The PDK used here is ASAP7 with modified .lib files: the timing, capacitance and power values were changed, while the .lef, .gds and wire RC files are unchanged. All results below are for the modified .lib, and differ from what the original PDK gives.

`src/rtl/id_ex_reg.sv`:
```
// Decode-to-execute pipeline register: holds the decoded control bundle and operands,
// with stall, flush bubbles, a sticky halt after an end instruction and a bubble counter.
module id_ex_reg #(
    parameter int XLEN  = 32,
    parameter int RIDX  = 5,
    parameter int CNT_W = 32
) (
    input  logic             clk,
    input  logic             reset,
    input  logic             stallE,
    input  logic             flushE,
    input  logic             mem_to_regD,
    input  logic             mem_writeD,
    input  logic [2:0]       mem_sizeD,
    input  logic [1:0]       alu_srcAD,
    input  logic [1:0]       alu_srcBD,
    input  logic             reg_writeD,
    input  logic             jumpD,
    input  logic [3:0]       alu_controlD,
    input  logic             jump_srcD,
    input  logic             endD,
    input  logic             branchD,
    input  logic             inv_branchD,
    input  logic [XLEN-1:0]  rd1D,
    input  logic [XLEN-1:0]  rd2D,
    input  logic [XLEN-1:0]  immD,
    input  logic [XLEN-1:0]  pcD,
    input  logic [RIDX-1:0]  rs1D,
    input  logic [RIDX-1:0]  rs2D,
    input  logic [RIDX-1:0]  rdD,
    output logic             mem_to_regE,
    output logic             mem_writeE,
    output logic [2:0]       mem_sizeE,
    output logic [1:0]       alu_srcAE,
    output logic [1:0]       alu_srcBE,
    output logic             reg_writeE,
    output logic             jumpE,
    output logic [3:0]       alu_controlE,
    output logic             jump_srcE,
    output logic             endE,
    output logic             branchE,
    output logic             inv_branchE,
    output logic [XLEN-1:0]  rd1E,
    output logic [XLEN-1:0]  rd2E,
    output logic [XLEN-1:0]  immE,
    output logic [XLEN-1:0]  pcE,
    output logic [RIDX-1:0]  rs1E,
    output logic [RIDX-1:0]  rs2E,
    output logic [RIDX-1:0]  rdE,
    output logic             validE,
    output logic             haltedE,
    output logic [CNT_W-1:0] bubble_cnt
);

    typedef struct packed {
        logic            mem_to_reg;
        logic            mem_write;
        logic [2:0]      mem_size;
        logic [1:0]      alu_srcA;
        logic [1:0]      alu_srcB;
        logic            reg_write;
        logic            jump;
        logic [3:0]      alu_control;
        logic            jump_src;
        logic            fin;
        logic            branch;
        logic            inv_branch;
        logic [XLEN-1:0] rd1;
        logic [XLEN-1:0] rd2;
        logic [XLEN-1:0] imm;
        logic [XLEN-1:0] pc;
        logic [RIDX-1:0] rs1;
        logic [RIDX-1:0] rs2;
        logic [RIDX-1:0] rd;
    } bundle_t;

    bundle_t          in_b;
    bundle_t          bundle_d, bundle_q;
    logic             valid_d, valid_q;
    logic             halted_d, halted_q;
    logic [CNT_W-1:0] cnt_d, cnt_q;

    function automatic logic [CNT_W-1:0] sat_inc(input logic [CNT_W-1:0] v);
        return (&v) ? v : v + CNT_W'(1);
    endfunction

    always_comb begin
        in_b.mem_to_reg  = mem_to_regD;
        in_b.mem_write   = mem_writeD;
        in_b.mem_size    = mem_sizeD;
        in_b.alu_srcA    = alu_srcAD;
        in_b.alu_srcB    = alu_srcBD;
        in_b.reg_write   = reg_writeD;
        in_b.jump        = jumpD;
        in_b.alu_control = alu_controlD;
        in_b.jump_src    = jump_srcD;
        in_b.fin         = endD;
        in_b.branch      = branchD;
        in_b.inv_branch  = inv_branchD;
        in_b.rd1         = rd1D;
        in_b.rd2         = rd2D;
        in_b.imm         = immD;
        in_b.pc          = pcD;
        in_b.rs1         = rs1D;
        in_b.rs2         = rs2D;
        in_b.rd          = rdD;
    end

    always_comb begin
        bundle_d = bundle_q;
        valid_d  = valid_q;
        halted_d = halted_q;
        cnt_d    = cnt_q;
        if (flushE) begin
            // Bubble clears rd too, so forwarding logic never matches it.
            bundle_d = '0;
            valid_d  = 1'b0;
            cnt_d    = sat_inc(cnt_q);
        end else if (!stallE) begin
            bundle_d = in_b;
            valid_d  = !halted_q;
            if (halted_q) begin
                // Past an end instruction nothing may cause architectural side effects.
                bundle_d.fin       = 1'b0;
                bundle_d.reg_write = 1'b0;
                bundle_d.mem_write = 1'b0;
                bundle_d.jump      = 1'b0;
                bundle_d.branch    = 1'b0;
            end else if (endD) begin
                halted_d = 1'b1;
            end
        end
    end

    always_ff @(posedge clk) begin
        if (reset) begin
            bundle_q <= '0;
            valid_q  <= 1'b0;
            halted_q <= 1'b0;
            cnt_q    <= '0;
        end else begin
            bundle_q <= bundle_d;
            valid_q  <= valid_d;
            halted_q <= halted_d;
            cnt_q    <= cnt_d;
        end
    end

    assign mem_to_regE  = bundle_q.mem_to_reg;
    assign mem_writeE   = bundle_q.mem_write;
    assign mem_sizeE    = bundle_q.mem_size;
    assign alu_srcAE    = bundle_q.alu_srcA;
    assign alu_srcBE    = bundle_q.alu_srcB;
    assign reg_writeE   = bundle_q.reg_write;
    assign jumpE        = bundle_q.jump;
    assign alu_controlE = bundle_q.alu_control;
    assign jump_srcE    = bundle_q.jump_src;
    assign endE         = bundle_q.fin;
    assign branchE      = bundle_q.branch;
    assign inv_branchE  = bundle_q.inv_branch;
    assign rd1E         = bundle_q.rd1;
    assign rd2E         = bundle_q.rd2;
    assign immE         = bundle_q.imm;
    assign pcE          = bundle_q.pc;
    assign rs1E         = bundle_q.rs1;
    assign rs2E         = bundle_q.rs2;
    assign rdE          = bundle_q.rd;
    assign validE       = valid_q;
    assign haltedE      = halted_q;
    assign bubble_cnt   = cnt_q;

endmodule

```
`config.mk`:
```
export PLATFORM = asap7
export DESIGN_NAME = id_ex_reg
export DESIGN_NICKNAME = d
export VERILOG_FILES = /design/src/rtl/id_ex_reg.sv
export SDC_FILE = /design/constraint.sdc
export NUM_CORES = 1
export LEC_CHECK = 0
export BUFFER_PORTS_ARGS = -buffer_cell BUFx3_ASAP7_75t_R
export CAP_MARGIN = 5
export CORE_MARGIN = 3
export CORE_UTILIZATION = 45
export CORNER = WC
export CTS_CLUSTER_SIZE = 12
export DETAILED_ROUTE_END_ITERATION = 8
export GPL_TIMING_DRIVEN = 0
export PLACE_DENSITY = 0.77
export SLEW_MARGIN = 40
export SYNTH_ARGS = -nofsm -noshare
export SYNTH_HDL_FRONTEND = slang
export SYNTH_SLANG_ARGS = --single-unit
export WC_NLDM_LIB_FILES = /design/modified/asap7sc7p5t_AO_RVT_SS_nldm_211120.lib /design/modified/asap7sc7p5t_INVBUF_RVT_SS_nldm_220122.lib /design/modified/asap7sc7p5t_OA_RVT_SS_nldm_211120.lib /design/modified/asap7sc7p5t_SIMPLE_RVT_SS_nldm_211120.lib /design/modified/asap7sc7p5t_SEQ_RVT_SS_nldm_220123.lib
```
`constraint.sdc`:
```
# times in ps, capacitances in fF
create_clock -name clk -period 620 [get_ports clk]
set_input_delay 31 -clock clk [delete_from_list [all_inputs] [get_ports clk]]
set_output_delay 31 -clock clk [all_outputs]
set_load 2 [all_outputs]
```
`asap7_excerpts/config.mk`:
```
# Excerpt of asap7/config.mk
# A value set with ?= is a default, which the design's own settings replace.
export DONT_USE_CELLS          = *x1p*_ASAP7* *xp*_ASAP7*
export DONT_USE_CELLS          += SDF* ICG*
export PLACE_DENSITY ?= 0.60
export MIN_ROUTING_LAYER       ?= M2
export MIN_CLK_ROUTING_LAYER   ?= M4
export MAX_ROUTING_LAYER       ?= M7
```
`asap7_excerpts/tech.lef`:
```
# Excerpt of asap7/lef/asap7_tech_1x_201209.lef
LAYER M1
  TYPE ROUTING ;
  DIRECTION VERTICAL ;
  PITCH 0.036 ;
  WIDTH 0.018 ;
END M1
LAYER M2
  TYPE ROUTING ;
  DIRECTION HORIZONTAL ;
  WIDTH 0.018 ;
  PITCH 0.045 0.036 ;
END M2
LAYER M3
  TYPE ROUTING ;
  DIRECTION VERTICAL ;
  PITCH 0.036 ;
  WIDTH 0.018 ;
END M3
LAYER M4
  TYPE ROUTING ;
  DIRECTION HORIZONTAL ;
  PITCH 0.048 ;
  WIDTH 0.024 ;
END M4
LAYER M5
  TYPE ROUTING ;
  DIRECTION VERTICAL ;
  PITCH 0.048 ;
  WIDTH 0.024 ;
END M5
LAYER M6
  TYPE ROUTING ;
  DIRECTION HORIZONTAL ;
  PITCH 0.064 ;
  WIDTH 0.032 ;
END M6
LAYER M7
  TYPE ROUTING ;
  DIRECTION VERTICAL ;
  PITCH 0.064 ;
  WIDTH 0.032 ;
  TYPE ROUTING ;
  DIRECTION VERTICAL ;
END M7
# Excerpt of asap7/lef/asap7sc7p5t_28_R_1x_220121a.lef
SITE asap7sc7p5t
  CLASS CORE ;
  SIZE 0.054 BY 0.270 ;
END asap7sc7p5t
```
`asap7_excerpts/setRC.tcl`:
```
# Excerpt of asap7/setRC.tcl
# Resistance in kohm and capacitance in fF, per um of wire. Final timing uses extracted values instead.
set_layer_rc -layer M2 -resistance 4.62311E-02 -capacitance 1.84542E-01
set_layer_rc -layer M3 -resistance 3.63251E-02 -capacitance 1.53955E-01
set_layer_rc -layer M4 -resistance 2.03083E-02 -capacitance 1.89434E-01
set_layer_rc -layer M5 -resistance 1.93005E-02 -capacitance 1.71593E-01
set_layer_rc -layer M6 -resistance 1.18619E-02 -capacitance 1.76146E-01
set_layer_rc -layer M7 -resistance 1.25311E-02 -capacitance 1.47030E-01
set_wire_rc -signal -resistance 3.23151E-02 -capacitance 1.73323E-01
set_wire_rc -clock -resistance 5.13971E-02 -capacitance 1.44549E-01
```
`asap7_excerpts/modified/cells.lib`:
```
/* modified .lib (not the original values) */
/* Excerpt of the modified library that the flow read. It holds, for a selection of cell families,
   the type with the most instances after synthesis (run 1). Some cells of the worst setup path
   after layout (run 1) are included. Delay tables are given for some arcs of that path, cut to the
   rows and columns near its slews and loads. Further tables are examples, with their first few
   index points only. Units and nominal conditions, the same in each file, are given once. Other
   cells, attributes and tables are omitted. */
/* /design/modified/asap7sc7p5t_AO_RVT_SS_nldm_211120.lib (modified) */
library (asap7sc7p5t_AO_RVT_SS_nldm_211120) {
  delay_model : table_lookup;
  capacitive_load_unit (1,ff);
  leakage_power_unit : "1pW";
  time_unit : "1ps";
  voltage_unit : "1V";
  input_threshold_pct_fall : 50;
  input_threshold_pct_rise : 50;
  nom_voltage : 0.63;
  output_threshold_pct_fall : 50;
  output_threshold_pct_rise : 50;
  slew_lower_threshold_pct_fall : 10;
  slew_lower_threshold_pct_rise : 10;
  slew_upper_threshold_pct_fall : 90;
  slew_upper_threshold_pct_rise : 90;
  lu_table_template (delay_template_7x7_x1) {
    variable_1 : input_net_transition;
    variable_2 : total_output_net_capacitance;
  }
  cell (AO22x1_ASAP7_75t_R) {
    area : 0.13122;
    leakage_power () {
      value : 664.453;
    }
    pin (Y) {
      direction : output;
      function : "(A1 * A2) + (B1 * B2)";
      timing () {
        related_pin : "A1";
        timing_sense : positive_unate;
        timing_type : combinational;
        cell_rise (delay_template_7x7_x1) {
          index_1 ("5, 10, 20");
          index_2 ("0.72, 1.44, 2.88");
          values ( \
            "23.3063, 27.6472, 35.2982", \
            "24.3435, 28.684, 36.3329", \
            "26.3215, 30.6573, 38.311" \
          );
        }
      }
    }
    pin (A1) {
      direction : input;
      capacitance : 0.340467;
    }
    pin (A2) {
      direction : input;
      capacitance : 0.373065;
    }
    pin (B1) {
      direction : input;
      capacitance : 0.362414;
    }
    pin (B2) {
      direction : input;
      capacitance : 0.387473;
    }
  }
}
/* /design/modified/asap7sc7p5t_INVBUF_RVT_SS_nldm_220122.lib (modified) */
library (asap7sc7p5t_INVBUF_RVT_SS_nldm_211120) {
  lu_table_template (delay_template_7x7_x1) {
    variable_1 : input_net_transition;
    variable_2 : total_output_net_capacitance;
  }
  power_lut_template (power_template_7x7_x1) {
    variable_1 : input_transition_time;
    variable_2 : total_output_net_capacitance;
  }
  cell (BUFx2_ASAP7_75t_R) {
    area : 0.0729;
    leakage_power () {
      value : 773.219;
    }
    pin (Y) {
      direction : output;
      function : "A";
      internal_power () {
        related_pin : "A";
        rise_power (power_template_7x7_x1) {
          index_1 ("5, 10, 20");
          index_2 ("1.44, 2.88, 5.76");
          values ( \
            "0.182122, 0.190417, 0.196909", \
            "0.179605, 0.187622, 0.194183", \
            "0.174065, 0.180859, 0.187785" \
          );
        }
      }
    }
    pin (A) {
      direction : input;
      capacitance : 0.592605;
    }
  }
  cell (BUFx3_ASAP7_75t_R) {
    area : 0.08748;
    pin (Y) {
      direction : output;
      function : "A";
      timing () {
        related_pin : "A";
        timing_sense : positive_unate;
        timing_type : combinational;
        cell_rise (delay_template_7x7_x1) {
          index_1 ("10, 20, 40");
          index_2 ("1.44, 2.88, 5.76");
          values ( \
            "23.151, 26.8723, 33.5093", \
            "26.8717, 30.5683, 37.1962", \
            "33.5101, 37.2493, 43.8474" \
          );
        }
      }
    }
    pin (A) {
      direction : input;
      capacitance : 0.687617;
    }
  }
  cell (INVx1_ASAP7_75t_R) {
    area : 0.04374;
    leakage_power () {
      value : 289.935;
    }
    pin (Y) {
      direction : output;
      function : "!A";
      timing () {
        related_pin : "A";
        timing_sense : negative_unate;
        timing_type : combinational;
        cell_rise (delay_template_7x7_x1) {
          index_1 ("5, 10, 20");
          index_2 ("0.72, 1.44, 2.88");
          values ( \
            "7.35266, 10.8212, 17.6702", \
            "8.66207, 12.1546, 19.0114", \
            "11.2554, 14.8213, 21.6935" \
          );
        }
      }
    }
    pin (A) {
      direction : input;
      capacitance : 0.636643;
    }
  }
}
/* /design/modified/asap7sc7p5t_OA_RVT_SS_nldm_211120.lib (modified) */
library (asap7sc7p5t_OA_RVT_SS_nldm_211120) {
  lu_table_template (delay_template_7x7_x1) {
    variable_1 : input_net_transition;
    variable_2 : total_output_net_capacitance;
  }
  power_lut_template (power_template_7x7_x1) {
    variable_1 : input_transition_time;
    variable_2 : total_output_net_capacitance;
  }
  cell (OA211x2_ASAP7_75t_R) {
    area : 0.11664;
    leakage_power () {
      value : 1795.78;
    }
    pin (Y) {
      direction : output;
      function : "(A1 * B * C) + (A2 * B * C)";
      timing () {
        related_pin : "A2";
        timing_sense : positive_unate;
        timing_type : combinational;
        cell_rise (delay_template_7x7_x1) {
          index_1 ("40, 80");
          index_2 ("1.44, 2.88");
          values ( \
            "36.3456, 41.2532", \
            "44.3365, 49.3498" \
          );
        }
      }
      internal_power () {
        related_pin : "C";
        when : "(!A1 * A2 * B)";
        rise_power (power_template_7x7_x1) {
          index_1 ("5, 10, 20");
          index_2 ("1.44, 2.88, 5.76");
          values ( \
            "0.224958, 0.230853, 0.239235", \
            "0.223901, 0.229813, 0.238273", \
            "0.222038, 0.22842, 0.236761" \
          );
        }
      }
    }
    pin (A1) {
      direction : input;
      capacitance : 0.420842;
    }
    pin (A2) {
      direction : input;
      capacitance : 0.447705;
    }
    pin (B) {
      direction : input;
      capacitance : 0.339396;
    }
    pin (C) {
      direction : input;
      capacitance : 0.348895;
    }
  }
}
/* /design/modified/asap7sc7p5t_SIMPLE_RVT_SS_nldm_211120.lib (modified) */
library (asap7sc7p5t_SIMPLE_RVT_SS_nldm_211120) {
  lu_table_template (delay_template_7x7_x1) {
    variable_1 : input_net_transition;
    variable_2 : total_output_net_capacitance;
  }
  cell (AND2x2_ASAP7_75t_R) {
    area : 0.08748;
    leakage_power () {
      value : 1129.23;
    }
    pin (Y) {
      direction : output;
      function : "(A * B)";
    }
    pin (A) {
      direction : input;
      capacitance : 0.52357;
    }
    pin (B) {
      direction : input;
      capacitance : 0.573754;
    }
  }
  cell (AND4x1_ASAP7_75t_R) {
    area : 0.10206;
    pin (Y) {
      direction : output;
      function : "(A * B * C * D)";
      timing () {
        related_pin : "D";
        timing_sense : positive_unate;
        timing_type : combinational;
        cell_rise (delay_template_7x7_x1) {
          index_1 ("10, 20, 40");
          index_2 ("1.44, 2.88");
          values ( \
            "54.0886, 65.7584", \
            "56.1233, 67.7663", \
            "59.6515, 71.2593" \
          );
        }
      }
    }
    pin (A) {
      direction : input;
      capacitance : 0.647081;
    }
    pin (B) {
      direction : input;
      capacitance : 0.597801;
    }
    pin (C) {
      direction : input;
      capacitance : 0.593552;
    }
    pin (D) {
      direction : input;
      capacitance : 0.615983;
    }
  }
  cell (NAND2x1_ASAP7_75t_R) {
    area : 0.08748;
    leakage_power () {
      value : 795.522;
    }
    pin (Y) {
      direction : output;
      function : "(!A) + (!B)";
      timing () {
        related_pin : "A";
        timing_sense : negative_unate;
        timing_type : combinational;
        cell_rise (delay_template_7x7_x1) {
          index_1 ("5, 10, 20");
          index_2 ("0.72, 1.44, 2.88");
          values ( \
            "16.9077, 22.269, 32.7655", \
            "18.7649, 24.1722, 34.7123", \
            "22.7609, 28.1353, 38.6757" \
          );
        }
      }
    }
    pin (A) {
      direction : input;
      capacitance : 1.03589;
    }
    pin (B) {
      direction : input;
      capacitance : 1.03538;
    }
  }
  cell (NOR2x1_ASAP7_75t_R) {
    area : 0.08748;
    leakage_power () {
      value : 960.296;
    }
    pin (Y) {
      direction : output;
      function : "(!A * !B)";
      timing () {
        related_pin : "B";
        timing_sense : negative_unate;
        timing_type : combinational;
        cell_rise (delay_template_7x7_x1) {
          index_1 ("20, 40");
          index_2 ("0.72, 1.44");
          values ( \
            "18.1652, 23.3718", \
            "22.5425, 29.5481" \
          );
        }
      }
    }
    pin (A) {
      direction : input;
      capacitance : 1.11884;
    }
    pin (B) {
      direction : input;
      capacitance : 1.13723;
    }
  }
  cell (OR2x2_ASAP7_75t_R) {
    area : 0.08748;
    leakage_power () {
      value : 993.676;
    }
    pin (Y) {
      direction : output;
      function : "(A) + (B)";
    }
    pin (A) {
      direction : input;
      capacitance : 0.425731;
    }
    pin (B) {
      direction : input;
      capacitance : 0.438139;
    }
  }
  cell (OR4x1_ASAP7_75t_R) {
    area : 0.10206;
    pin (Y) {
      direction : output;
      function : "(A) + (B) + (C) + (D)";
      timing () {
        related_pin : "C";
        timing_sense : positive_unate;
        timing_type : combinational;
        cell_fall (delay_template_7x7_x1) {
          index_1 ("40, 80");
          index_2 ("0.72, 1.44");
          values ( \
            "45.9968, 50.6603", \
            "50.7374, 55.4778" \
          );
        }
      }
    }
    pin (A) {
      direction : input;
      capacitance : 0.498589;
    }
    pin (B) {
      direction : input;
      capacitance : 0.458892;
    }
    pin (C) {
      direction : input;
      capacitance : 0.455268;
    }
    pin (D) {
      direction : input;
      capacitance : 0.472451;
    }
  }
}
/* /design/modified/asap7sc7p5t_SEQ_RVT_SS_nldm_220123.lib (modified) */
library (asap7sc7p5t_SEQ_RVT_SS_nldm_220123) {
  lu_table_template (delay_template_7x7) {
    variable_1 : input_net_transition;
    variable_2 : total_output_net_capacitance;
  }
  power_lut_template (passive_power_template_7x1) {
    variable_1 : input_transition_time;
  }
  cell (DFFHQNx1_ASAP7_75t_R) {
    area : 0.2916;
    leakage_power () {
      value : 2077.84;
    }
    pin (QN) {
      direction : output;
      function : "IQN";
      timing () {
        related_pin : "CLK";
        timing_sense : non_unate;
        timing_type : rising_edge;
        cell_fall (delay_template_7x7) {
          index_1 ("20, 40");
          index_2 ("1.44, 2.88, 5.76");
          values ( \
            "68.6235, 79.4811, 95.2948", \
            "74.2904, 85.1505, 100.967" \
          );
        }
      }
    }
    pin (CLK) {
      direction : input;
      capacitance : 0.513634;
      internal_power () {
        when : "(!D * !QN)";
        fall_power (passive_power_template_7x1) {
          index_1 ("5, 10");
          values ( \
            "0.663414, 0.660323" \
          );
        }
      }
    }
    pin (D) {
      direction : input;
      capacitance : 0.603435;
    }
    ff (IQN,IQNN) {
      clocked_on : "CLK";
      next_state : "!D";
    }
  }
}
```
The following results are with the modified .lib, not the original.
==> The excerpt's cells in the synthesized netlist (run 1) <==
{ "synth_cells_by_type": {"columns": ["lib_cell", "count", "total_area_um2"], "rows": [
  ["BUFx2", 223, 16.257],
  ["INVx1", 199, 8.704],
  ["DFFHQNx1", 196, 57.154],
  ["OA211x2", 166, 19.362],
  ["OR2x2", 163, 14.259],
  ["OR4x1", 25, 2.552],
  ["NOR2x1", 10, 0.875],
  ["AND2x2", 9, 0.787],
  ["AO22x1", 5, 0.656],
  ["NAND2x1", 3, 0.262],
  ["BUFx3", 2, 0.175],
  ["AND4x1", 1, 0.102],
  ["other types (15)", 79, 9.200],
  ["all cells", 1081, 130.345]
]} }

==> Slew, load and delay along the final worst setup path (run 1) <==
Loads are pin plus wire capacitance. Wire resistance can move a delay away from a plain table lookup.
{ "layout_launch": {"path_type": "register to register", "launch_clk_at_ps": 133.0} }
{ "layout_path_arcs": {"columns": ["lib_cell", "arc", "edge_in_out", "input_wire_delay_ps", "input_slew_ps", "fanout", "output_load_fF", "arc_delay_ps", "out_arrival_ps"], "rows": [
  ["DFFHQNx1", "CLK to QN", "rise to fall", 0.0, 29.4, 6, 3.78, 86.9, 219.9],
  ["OR4x1", "D to Y", "fall to fall", 0.4, 54.1, 5, 4.26, 65.9, 286.2],
  ["OR4x1", "C to Y", "fall to fall", 0.4, 44.7, 1, 0.64, 46.0, 332.6],
  ["BUFx2", "A to Y", "fall to fall", 0.0, 16.0, 6, 5.87, 43.1, 375.8],
  ["NOR2x1", "B to Y", "fall to rise", 1.7, 38.1, 2, 1.32, 27.8, 405.2],
  ["AND4x1", "D to Y", "rise to rise", 0.1, 34.7, 2, 2.16, 64.4, 469.7],
  ["OA211x2", "A2 to Y", "rise to rise", 0.1, 45.9, 1, 0.70, 35.0, 504.8],
  ["BUFx3", "A to Y", "rise to rise", 0.0, 13.3, 1, 0.66, 22.4, 527.2]
]} }
{ "layout_path_end": {"arrival_ps": 527.2, "t_required_ps": 733.8, "path_slack_ps": 206.6} }

The following results are with the modified .lib, not the original.
==> summary.md, run 1 <==
| Metric | Value |
|---|---|
| Outcome | `completed` |
| Synthesized-area fraction occupied by xor and xnor cells | `0%` |
| Worst path arrival time | `527 ps` |
| Post-synth top cells | `223 x BUFx2, 199 x INVx1, 196 x DFFHQNx1` |
| Synth cell types | `27` |
| Slowest stage cell on the critical path | `DFFHQNx1` |
| Post-synthesis share of cell area spent on and, or, nand and nor gates | `17.7%` |
| Number of vias after detailed routing | `11,908` |
| Detailed Place HPWL | `3.26 mm` |
| Synth Register Bits | `196` |
| Initial core utilization | `45.9%` |
| Category of the most critical setup path | `reg -> reg` |
| Synthesized-area fraction occupied by adder cells | `0%` |
| Final Hold Viols | `0` |
| Maximum number of pins on one net before global-route repair | `17` |
| Area of the mapped netlist | `130 um^2` |
| Dominant register cell in the synthesized netlist | `DFFHQNx1` |
| Pre-Repair DR Iteration Count | `4` |
| Mean area per synthesized cell | `0.121 um^2` |
| Switch Pwr | `176 uW` |
| Critical path launch point type | `flop` |
| Worst setup slack before clock tree synthesis | `211 ps` |
| Proportion of layout cells with a drive suffix above 1 | `71.0%` |
| Via count of the first global-routing pass | `10,661` |
| Fin nets | `1,898` |
| Chip Width | `23.0 um` |
| Hold Buf Count CTS | `193` |
| Post-synthesis compound-gate area fraction | `18.9%` |
| CP cell instances | `OR4x1 > OR4x1 > BUFx2 > NOR2x1 > AND4x1 > OA211x2 > BUFx3` |
| Kind of path behind the tightest hold check | `in -> reg` |
| Seq pwr share | `48.3%` |
| Quantity of gates resized following cts | `0` |
| Warnings, synthesis | `1` |
| Final cycle utilization of the critical path | `66.7%` |
| Proportion of netlist area held by the largest area contributor | `43.8%` |
| Die Span Y | `23.0 um` |
| Core area | `284 um^2` |
| Main combinational cell family by area after synthesis | `buffers and inverters` |
| Number of clock buffers inserted by TritonCTS | `17` |
| Pins over their slew limit | `0` |
| Most prevalent standard cell on the critical path | `OR4x1` |
| Maximum clock frequency | `2.42 GHz` |
| Kind of cell with the highest combined delay on the critical path | `simple AND/OR/NAND/NOR gates` |
| Worst setup skew after layout | `9.91 ps` |
| Final Non-Filler Cells | `1,867` |
| Number of buffers between clock root and the deepest sink | `2` |
| Final period demand of the worst path | `413 ps` |
| Mean number of vias per cell | `6.38` |
| Setup repair bufs after CTS | `0` |
| Portion of the post-synthesis area used by sequential elements | `43.8%` |
| Global-route total usage across every layer | `9.37%` |
| Mapped Nets | `1,247` |
| Power per cell area | `4920 nW/um^2` |
| Worst max-slew margin expressed relative to the limit | `68.3%` |
| Total instance count after detailed placement | `1,566` |
| Number of design rule violations left after detail routing | `0` |
| Most area-hungry cell type in the Yosys netlist | `DFFHQNx1` |
| Unrepaired setup endpoints after global routing | `false` |
| Global route overflow | `0` |
| Most frequent cell after synthesis | `BUFx2` |
| Number of core rows | `62` |
| Internal portion of total power | `764 uW` |
| First-pass GRT wire length | `6.18 mm` |
| Full die area | `530 um^2` |
| Clock-pin transition on the worst setup and hold timing paths | `30 ps` |
| H-tree Lvls | `4` |
| Number of port buffers | `359` |
| Average routed wire per standard cell | `2.37 um` |
| Setup TNS after final layout | `0 ps` |
| Clk root buf | `BUFx4` |
| Area growth, synth to finish | `46.9%` |
| Top-Level Pins | `362` |
| Largest voltage drop on the vdd net | `2.53 mV` |
| CTS tree | `done` |
| Combinational share of power | `17.1%` |
| Number of nets with antenna violations after detailed routing | `0` |
| Clock network latency to the later pin of the worst-skew pair | `134 ps` |
| Final WL | `4.43 mm` |
| Part of the power in the clock network | `34.6%` |
| Required time reported for the critical path endpoint | `734 ps` |
| Largest cells by area after synthesis | `DFFHQNx1 44%, OA211x2 15%, BUFx2 12%` |
| Worst setup margin | `207 ps` |
| Count of maximum capacitance violations | `0` |
| Crit-path max FO | `6` |
| Buf+Inv Stages, Crit Path | `2` |
| Origin of the worst min-delay path | `rd1D[6]` |
| Cells after synthesis | `1,081` |
| Total power consumption of the routed design | `941 uW` |
| Switching fraction of total power | `18.7%` |
| Worst r2r src | `bubble_cnt[8]` |
| Crit path from | `bubble_cnt[8]` |
| CP peak stage delay | `87 ps` |
| Leakage power summed over all cells | `1490 nW` |
| Routability congestion estimate | `0.569` |
| Transition time at the pin with the least slew margin | `101 ps` |
| Total number of clock tree sinks | `196` |
| Ant. Diodes | `0` |
| Setup crit end kind | `flop` |
| Async set or reset register ratio after synthesis | `0%` |
| Violation count after the first detailed-route iteration | `201` |
| Number of failing setup endpoints in the final timing report | `0` |
cell families (layout without fill, tap and decap cells):
| logic type | Yosys count | count (layout) |
|---|---|---|
| AOI/OAI and AO/OA | 207 | 207 |
| buffers and inverters | 427 | 1089 |
| and+or+nand+nor | 251 | 251 |
| DFF | 196 | 196 |
metal layers:
| metal | GRT usage, % | routed length, um |
|---|---|---|
| M2 | 17.8 | 1430 |
| M3 | 17.9 | 2000 |
| M4 | 6.06 | 647 |
| M5 | 4.46 | 346 |
| M6 | 0 | 0 |
| M7 | 0 | 0 |
worst paths after layout:
| check | cells after the start | to | slack, ps |
|---|---|---|---|
| max | 7 | bubble_cnt[19] | 207 |
| max reg2reg | 7 | bubble_cnt[19] | 207 |
| min reg2reg | 1 | bubble_cnt[31] | 70 |
| min | 5 | rd1E[6] | 5 |
layout by cell type (no fill, tap or decap), types with 5 or more instances in the layout:
cell type,instances
AND2x2,9
AND3x1,7
AO21x1,5
AO22x1,5
BUFx10,17
BUFx2,496
BUFx3,363
DFFHQNx1,196
INVx1,199
NOR2x1,10
NOR3x1,5
OA211x2,166
OA21x2,7
OAI21x1,12
OR2x2,163
OR3x1,17
OR4x1,25
OR5x1,8
tightest hold or removal path: stages:
cell     delay, ps
BUFx2           19
BUFx3           20
OR2x2           17
OA211x2         24
BUFx2           24
per-stage QoR:
step                area [um^2]  utilization [%]  hold WS [ps]
detailed placement          166             58.3          68.8
floorplan                   130                -          62.2
global route                191             67.4         -1.39
global placement            165             58.3          70.7
CTS                         186             65.4         0.270
finish                      191             67.4          4.63
power by group through the flow:
stage               registers, mW  clock network [mW]  logic (mW)
floorplan                   0.469                   0      0.0773
global placement            0.470                   0       0.129
detailed placement          0.470                   0       0.130
CTS                         0.454               0.328       0.152
global route                0.454               0.337       0.167
finish                      0.454               0.326       0.161
cell type report:
class                   count  area (um^2)
plain buffers             228         16.9
clock buffers              25         5.58
clock inverters             5        0.554
fillers                  1274         92.4
inverters                 199         8.70
multi-input cells         458         47.6
flip-flops and latches    196         57.2
well taps                 124         3.62
repair buffers            632         51.3
flip-flops by register name (all words and copies together) (netlist names), 5 cells and up:
signal      flops
pcE            32
rd1E           32
rs2E            5
rdE             5
bubble_cnt     32
rd2E           32
immE           32
rs1E            5
Power figures use the tool's default switching activity.
==> inputs of run 2 (changes only) <==
- clock period: 620 -> 400 ps (I/O delays scaled with it)
The following results are with the modified .lib, not the original.
==> run 2 against run 1 <==
Sequential share of layout area is 1.1 points lower. Hold slack gained 5.2 ps. Clock power increased by 55%. Core utilization is 2.5 points higher. Non-clock buffer count up 92. Sequential power up 55%. Maximum frequency up 4.5%. Final area grew 3.6%. Register-to-register slack got worse by 200 ps. Wire length up 1.8%. Combinational power is 62% higher.
==> summary.md, run 2 (synthesis gave the netlist of run 1 again) <==
| Metric | Value |
|---|---|
| Critical path launch point type | `flop` |
| Crit path from | `bubble_cnt[2]` |
| Clock network latency to the later pin of the worst-skew pair | `135 ps (about the same)` |
| Critical Path Stages | `7 (unchanged)` |
| Seq pwr share | `47.9% (-0.4 points)` |
| Top-Level Pins | `362 (unchanged)` |
| CP peak stage delay | `84 ps (-3 ps)` |
| Switch Pwr | `274 uW (+56%)` |
| Slowest stage cell on the critical path | `DFFHQNx1` |
| Pre-Repair DR Iteration Count | `4 (unchanged)` |
| Routability congestion estimate | `0.569 (unchanged)` |
| Worst max-slew margin expressed relative to the limit | `68.2% (-0.15 points)` |
| Mean number of vias per cell | `6.27 (-1.6%)` |
| Number of vias after detailed routing | `12,289 (+3.2%)` |
| Total number of clock tree sinks | `196 (unchanged)` |
| Clock-pin transition on the worst setup and hold timing paths | `31 ps (+2 ps)` |
| CP cell instances | `OR5x1 > OR4x1 > BUFx6f > NOR2x2 > AND4x1 > OA211x2 > BUFx3` |
| Number of design rule violations left after detail routing | `0 (unchanged)` |
| Number of port buffers | `359 (unchanged)` |
| Full die area | `530 um^2 (unchanged)` |
| Final Hold Viols | `0 (unchanged)` |
| Origin of the worst min-delay path | `flushE` |
| Commonest non-fill, non-tap cell in the layout | `BUFx2` |
| Number of nets with antenna violations after detailed routing | `0 (unchanged)` |
| Maximum number of pins on one net before global-route repair | `17 (unchanged)` |
| Worst r2r src | `bubble_cnt[2]` |
| Internal portion of total power | `1.19 mW (+56%)` |
| Area growth, synth to finish | `52.2%` |
| Initial core utilization | `45.9% (unchanged)` |
| Number of buffers between clock root and the deepest sink | `2 (unchanged)` |
| Clk root buf | `BUFx4` |
| Global route overflow | `0 (unchanged)` |
| Worst r2r path cells | `7 (unchanged)` |
| Number of clock buffers inserted by TritonCTS | `17 (unchanged)` |
| Number of failing setup endpoints in the final timing report | `0 (unchanged)` |
| Setup crit end kind | `flop` |
| Maximum clock frequency | `2.53 GHz (+4.5%)` |
| Outcome | `completed` |
| Pins over their slew limit | `0 (unchanged)` |
| Category of the most critical setup path | `reg -> reg` |
| Transition time at the pin with the least slew margin | `102 ps (+0.487 ps)` |
| Worst setup slack before clock tree synthesis | `-9.02 ps (-220 ps)` |
| Ant. Diodes | `0 (unchanged)` |
| Number of core rows | `62 (unchanged)` |
| Worst path arrival time | `509 ps (-18 ps)` |
| Via count of the first global-routing pass | `11,516 (+8.0%)` |
| Global-route total usage across every layer | `9.83% (+0.46 points)` |
| Leakage power summed over all cells | `1540 nW (+3.1%)` |
| Kind of path behind the tightest hold check | `in -> reg` |
| Count of maximum capacitance violations | `0 (unchanged)` |
| Most frequent cells in the layout | `586 x BUFx2, 364 x BUFx3, 199 x INVx1, 196 x DFFHQNx1, 166 x OA211x2` |
| Cells on Worst Hold Path | `6 (+1)` |
| Largest voltage drop on the vdd net | `3.98 mV (+57%)` |
| Chip Width | `23.0 um (unchanged)` |
| Buf+Inv Stages, Crit Path | `2 (unchanged)` |
| Detailed Place HPWL | `3.26 mm (unchanged)` |
| CTS tree | `done` |
| Switching fraction of total power | `18.7% (+0.021 points)` |
| Final WL | `4.51 mm (+1.8%)` |
| Post-route core utilization | `69.9% (+2.5 points)` |
| Combinational share of power | `17.8% (+0.7 points)` |
| Power per cell area | `7400 nW/um^2 (+51%)` |
| Fin nets | `1,990 (+4.8%)` |
| Violation count after the first detailed-route iteration | `192 (-4.5%)` |
| Core area | `284 um^2 (unchanged)` |
| Crit-path max FO | `7 (+1)` |
| Worst setup margin | `4.54 ps (-202 ps)` |
| Unrepaired setup endpoints after global routing | `true` |
| Kind of cell with the highest combined delay on the critical path | `simple AND/OR/NAND/NOR gates` |
| First-pass GRT wire length | `6.51 mm (+5.5%)` |
| Worst setup skew after layout | `10.5 ps (+0.586 ps)` |
| Final cycle utilization of the critical path | `98.9% (+32 points)` |
| Part of the power in the clock network | `34.3% (-0.3 points)` |
| Average routed wire per standard cell | `2.30 um (-3.0%)` |
| H-tree Lvls | `4 (unchanged)` |
| Required time reported for the critical path endpoint | `514 ps (-220 ps)` |
| Proportion of layout cells with a drive suffix above 1 | `72.6% (+1.6 points)` |
| Die Span Y | `23.0 um (unchanged)` |
| Final period demand of the worst path | `395 ps (-18.0 ps)` |
run 2: cell count changes in the layout (fill, tap and decap cells not counted):
cell,previous run,this run
NOR2x1,10,9
OR3x1,17,15
OR3x2,0,2
AND3x2,1,0
BUFx3,363,364
BUFx2,496,586
AND3x4,0,1
BUFx6f,3,4
NOR2x2,0,1
run 2: final timing paths:
check	to	slack, ps
hold reg to reg	bubble_cnt[31]	69
setup reg to reg	bubble_cnt[19]	5
setup / recovery	bubble_cnt[19]	5
hold / removal	bubble_cnt[15]	10
run 2: layer usage:
layer | vias up | global-route usage [%] | routed length (um)
M2 | 6271 | 18.2 | 1390
M1 | 4812 | - | -
M3 | 985 | 19.1 | 2050
M7 | - | 0 | 0
M5 | 2 | 4.71 | 361
M4 | 219 | 6.25 | 707
M6 | 0 | 0 | 0
run 2: what timing repair did:
item | in CTS | in global routing
cloned | 0 | 0
setup buffers | 5 | 21
gates resized for setup | 3 | 4
pin swaps | 3 | 2
hold endpoints to repair | 183 | 8
setup endpoints to repair | 7 | 8
hold buffers | 321 | 16
run 2: final cells by class:
| class | instances | area [um^2] |
|---|---|---|
| clock buffer | 25 | 5.58 |
| tap | 124 | 3.62 |
| buffer | 228 | 17.0 |
| inverter | 199 | 8.70 |
| sequential | 196 | 57.2 |
| multi-input combinational | 458 | 47.8 |
| timing repair buffer | 724 | 58.0 |
| fill | 1228 | 85.4 |
| clock inverter | 5 | 0.554 |
run 2: stage by stage:
step / area (um^2) / hold slack (ps) / power (mW) / instances / setup TNS, ps
floorplan: 130 / 52.5 / 0.847 / 1081 / 0
global placement: 165 / 70.7 / 0.927 / 1564 / -43.2
detailed placement: 166 / 68.8 / 0.928 / 1566 / -39.1
CTS: 196 / -30.8 / 1.47 / 1922 / 0
global route: 198 / 3.15 / 1.50 / 1959 / -4.04
finish: 198 / 9.87 / 1.47 / 1959 / 0
run 2: worst min-delay path: cells and delay by family:
kind | cells | cell delay (ps)
buffers and inverters | 4 | 94
and+or+nand+nor | 1 | 31
AOI/OAI and AO/OA | 1 | 17
run 2: power by group through the flow:
stage,clock (mW),combinational [mW],sequential [mW]
after floorplan,0,0.119,0.727
after global placement,0,0.199,0.728
after detailed placement,0,0.201,0.728
after CTS,0.508,0.255,0.704
after global routing,0.521,0.270,0.704
final,0.505,0.261,0.704
==> inputs of run 3 (changes only) <==
- PLACE_DENSITY: 0.77 -> 0.79
- clock period: 400 -> 350 ps (I/O delays scaled with it)
The following results are with the modified .lib, not the original.
==> run 3 against run 2 <==
The run now ends with negative setup slack unresolved. Total power rose by 15%. Flip-flop and latch count is the same. Combinational power is 15% higher. Global-route usage increased by 0.52 points. Non-clock buffer count is 9 higher. Via count grew 2.2%. Hold slack got worse by 6.4 ps. Maximum frequency up 5.2%. Die area stayed put. Critical path type unchanged.
==> summary.md, run 3 (synthesis gave the netlist of run 1 again) <==
| Metric | Value |
|---|---|
| Count of maximum capacitance violations | `0 (unchanged)` |
| Maximum clock frequency | `2.66 GHz (+5.2%)` |
| Clock network latency to the later pin of the worst-skew pair | `134 ps (about the same)` |
| Number of clock buffers inserted by TritonCTS | `17 (unchanged)` |
| Top-Level Pins | `362 (unchanged)` |
| Setup crit end kind | `flop` |
| First-pass GRT wire length | `6.85 mm (+5.2%)` |
| H-tree Lvls | `4 (unchanged)` |
| Global route overflow | `0 (unchanged)` |
| CTS tree | `done` |
| Routability congestion estimate | `0.581 (+2.1%)` |
| Pre-Repair DR Iteration Count | `4 (unchanged)` |
| Instance area after placement | `166 um^2 (+0.24%)` |
| Initial core utilization | `45.9% (unchanged)` |
| Worst path arrival time | `488 ps (-21 ps)` |
| Full die area | `530 um^2 (unchanged)` |
| Average routed wire per standard cell | `2.40 um (+4.5%)` |
| Worst hold slack after final layout | `3.49 ps (-6.37 ps)` |
| Via count of the first global-routing pass | `11,800 (+2.5%)` |
| Final Hold Viols | `0 (unchanged)` |
| Largest voltage drop on the vdd net | `3.73 mV (-6.2%)` |
| Power per cell area | `8390 nW/um^2 (+13%)` |
| Required time reported for the critical path endpoint | `462 ps (-52 ps)` |
| Buf+Inv Stages, Crit Path | `1 (-1)` |
| Number of nets with antenna violations after detailed routing | `0 (unchanged)` |
| Worst setup margin | `-26.0 ps (-30.5 ps)` |
| Number of design rule violations left after detail routing | `0 (unchanged)` |
| Unrepaired setup endpoints after global routing | `true` |
| CP peak stage delay | `76 ps (-7 ps)` |
| Kind of path behind the tightest hold check | `in -> reg` |
| Total power consumption of the routed design | `1.68 mW (+15%)` |
| Crit-path max FO | `5 (-2)` |
| Maximum number of pins on one net before global-route repair | `17 (unchanged)` |
| Chip Width | `23.0 um (unchanged)` |
| Violation count after the first detailed-route iteration | `214 (+11%)` |
| Fin nets | `1,999 (+0.45%)` |
| Post-route cell area | `201 um^2 (+1.1%)` |
| Worst max-slew margin expressed relative to the limit | `46.3% (-22 points)` |
| Final cycle utilization of the critical path | `107% (+8.6 points)` |
| Mean number of vias per cell | `6.38 (+1.7%)` |
| Number of buffers between clock root and the deepest sink | `2 (unchanged)` |
| Worst setup slack before clock tree synthesis | `-48.0 ps (-39.0 ps)` |
| Violated checks | `negative setup slack` |
| Pins over their slew limit | `0 (unchanged)` |
| Core area | `284 um^2 (unchanged)` |
| Most frequent cells in the layout | `586 x BUFx2, 369 x BUFx3, 199 x INVx1, 196 x DFFHQNx1, 166 x OA211x2` |
| Critical path launch point type | `flop` |
| Total number of clock tree sinks | `196 (unchanged)` |
| Clock-pin transition on the worst setup and hold timing paths | `30 ps (about the same)` |
| Category of the most critical setup path | `reg -> reg` |
| Proportion of layout cells with a drive suffix above 1 | `72.9% (+0.26 points)` |
| Number of failing setup endpoints in the final timing report | `20 (+20)` |
| Kind of cell with the highest combined delay on the critical path | `simple AND/OR/NAND/NOR gates` |
| Final period demand of the worst path | `376 ps (-19.5 ps)` |
| Slowest stage cell on the critical path | `DFFHQNx1` |
| M3 track demand over resource in global routing | `20.1% (+0.96 points)` |
| Commonest non-fill, non-tap cell in the layout | `BUFx2` |
| GRT M4 Usage | `6.06% (-0.18 points)` |
| Worst setup skew after layout | `10.3 ps (-0.217 ps)` |
| Outcome | `finished with violations` |
| Number of vias after detailed routing | `12,565 (+2.2%)` |
| Detailed Place HPWL | `3.31 mm (+1.4%)` |
| Area growth, synth to finish | `54.0%` |
| FILL cells | `1,202 (-2.1%)` |
| Number of core rows | `62 (unchanged)` |
| GR peak layer | `M3` |
| Global-route total usage across every layer | `10.3% (+0.52 points)` |
| Transition time at the pin with the least slew margin | `172 ps (+70.0 ps)` |
| Final WL | `4.74 mm (+5.0%)` |
| Die Span Y | `23.0 um (unchanged)` |
| Number of port buffers | `359 (unchanged)` |
| Leakage power summed over all cells | `1560 nW (+1.4%)` |
| Ant. Diodes | `0 (unchanged)` |
| CP cell instances | `OR5x1 > NOR3x1 > AND3x4 > BUFx6f > OR4x1 > AND3x1` |
| Routing usage on M2 | `19.1% (+0.90 points)` |
| Clk root buf | `BUFx4` |
[run 3: changes by cell type in the layout (fill, tap and decap cells not counted), sizes merged]
cell | previous run | this run
BUF | 977 | 987
CKINVDC | 0 | 2
INV | 204 | 202
[run 3: routing by layer]
metal  vias up  wire length (um)
M3        1017              2140
M5           4               418
M6           4                 0
M2        6473              1450
M7           -                 0
M4         238               723
M1        4829                 -
[run 3: final timing paths]
kind / startpoint / slack [ps] / cells after the start / to
worst max-delay path: bubble_cnt[7] / -26 / 6 / bubble_cnt[27]
worst min-delay path: reset / 3 / 6 / bubble_cnt[30]
worst max register to register: bubble_cnt[7] / -26 / 6 / bubble_cnt[27]
worst min register to register: bubble_cnt[31] / 68 / 1 / bubble_cnt[31]
[run 3: metrics by stage]
stage          setup TNS, ps  util, %  cells
5_1_grt                 -390     70.7   1969
4_1_cts                 -250     70.2   1954
3_3_place_gp           -2733     58.5   1564
3_5_place_dp           -2631     58.5   1564
2_1_floorplan           -113        -   1081
6_report                -247     70.7   1969
[run 3: repair_timing]
action,in CTS,in global routing
resized for setup,12,8
pin swaps,17,12
hold buffers,326,11
hold endpoints to repair,187,6
gates cloned,1,0
endpoints found under the setup margin,30,31
setup buffers,36,7
[run 3: cell type report]
class	count	area [um^2]	share of cell area, %
Timing Repair Buffer	740	59.6	29.7
Sequential cell	196	57.2	28.5
Multi-Input combinational cell	458	48.4	24.1
Buffer	221	16.6	8.29
Inverter	199	8.70	4.34
Clock buffer	26	5.66	2.82
Tap cell	124	3.62	1.80
Clock inverter	5	0.919	0.458
[run 3: worst min-delay path, delay by kind of cell]
family	cells	cell delay, ps
buffers and inverters	4	106
and+or+nand+nor	2	33
[run 3: power breakdown]
part | leakage [nW] | switching (mW) | internal (mW) | total [mW]
logic | 1170 | 0.0943 | 0.204 | 0.300
registers | 342 | 0.00611 | 0.798 | 0.805
clock network | 51.9 | 0.217 | 0.363 | 0.580
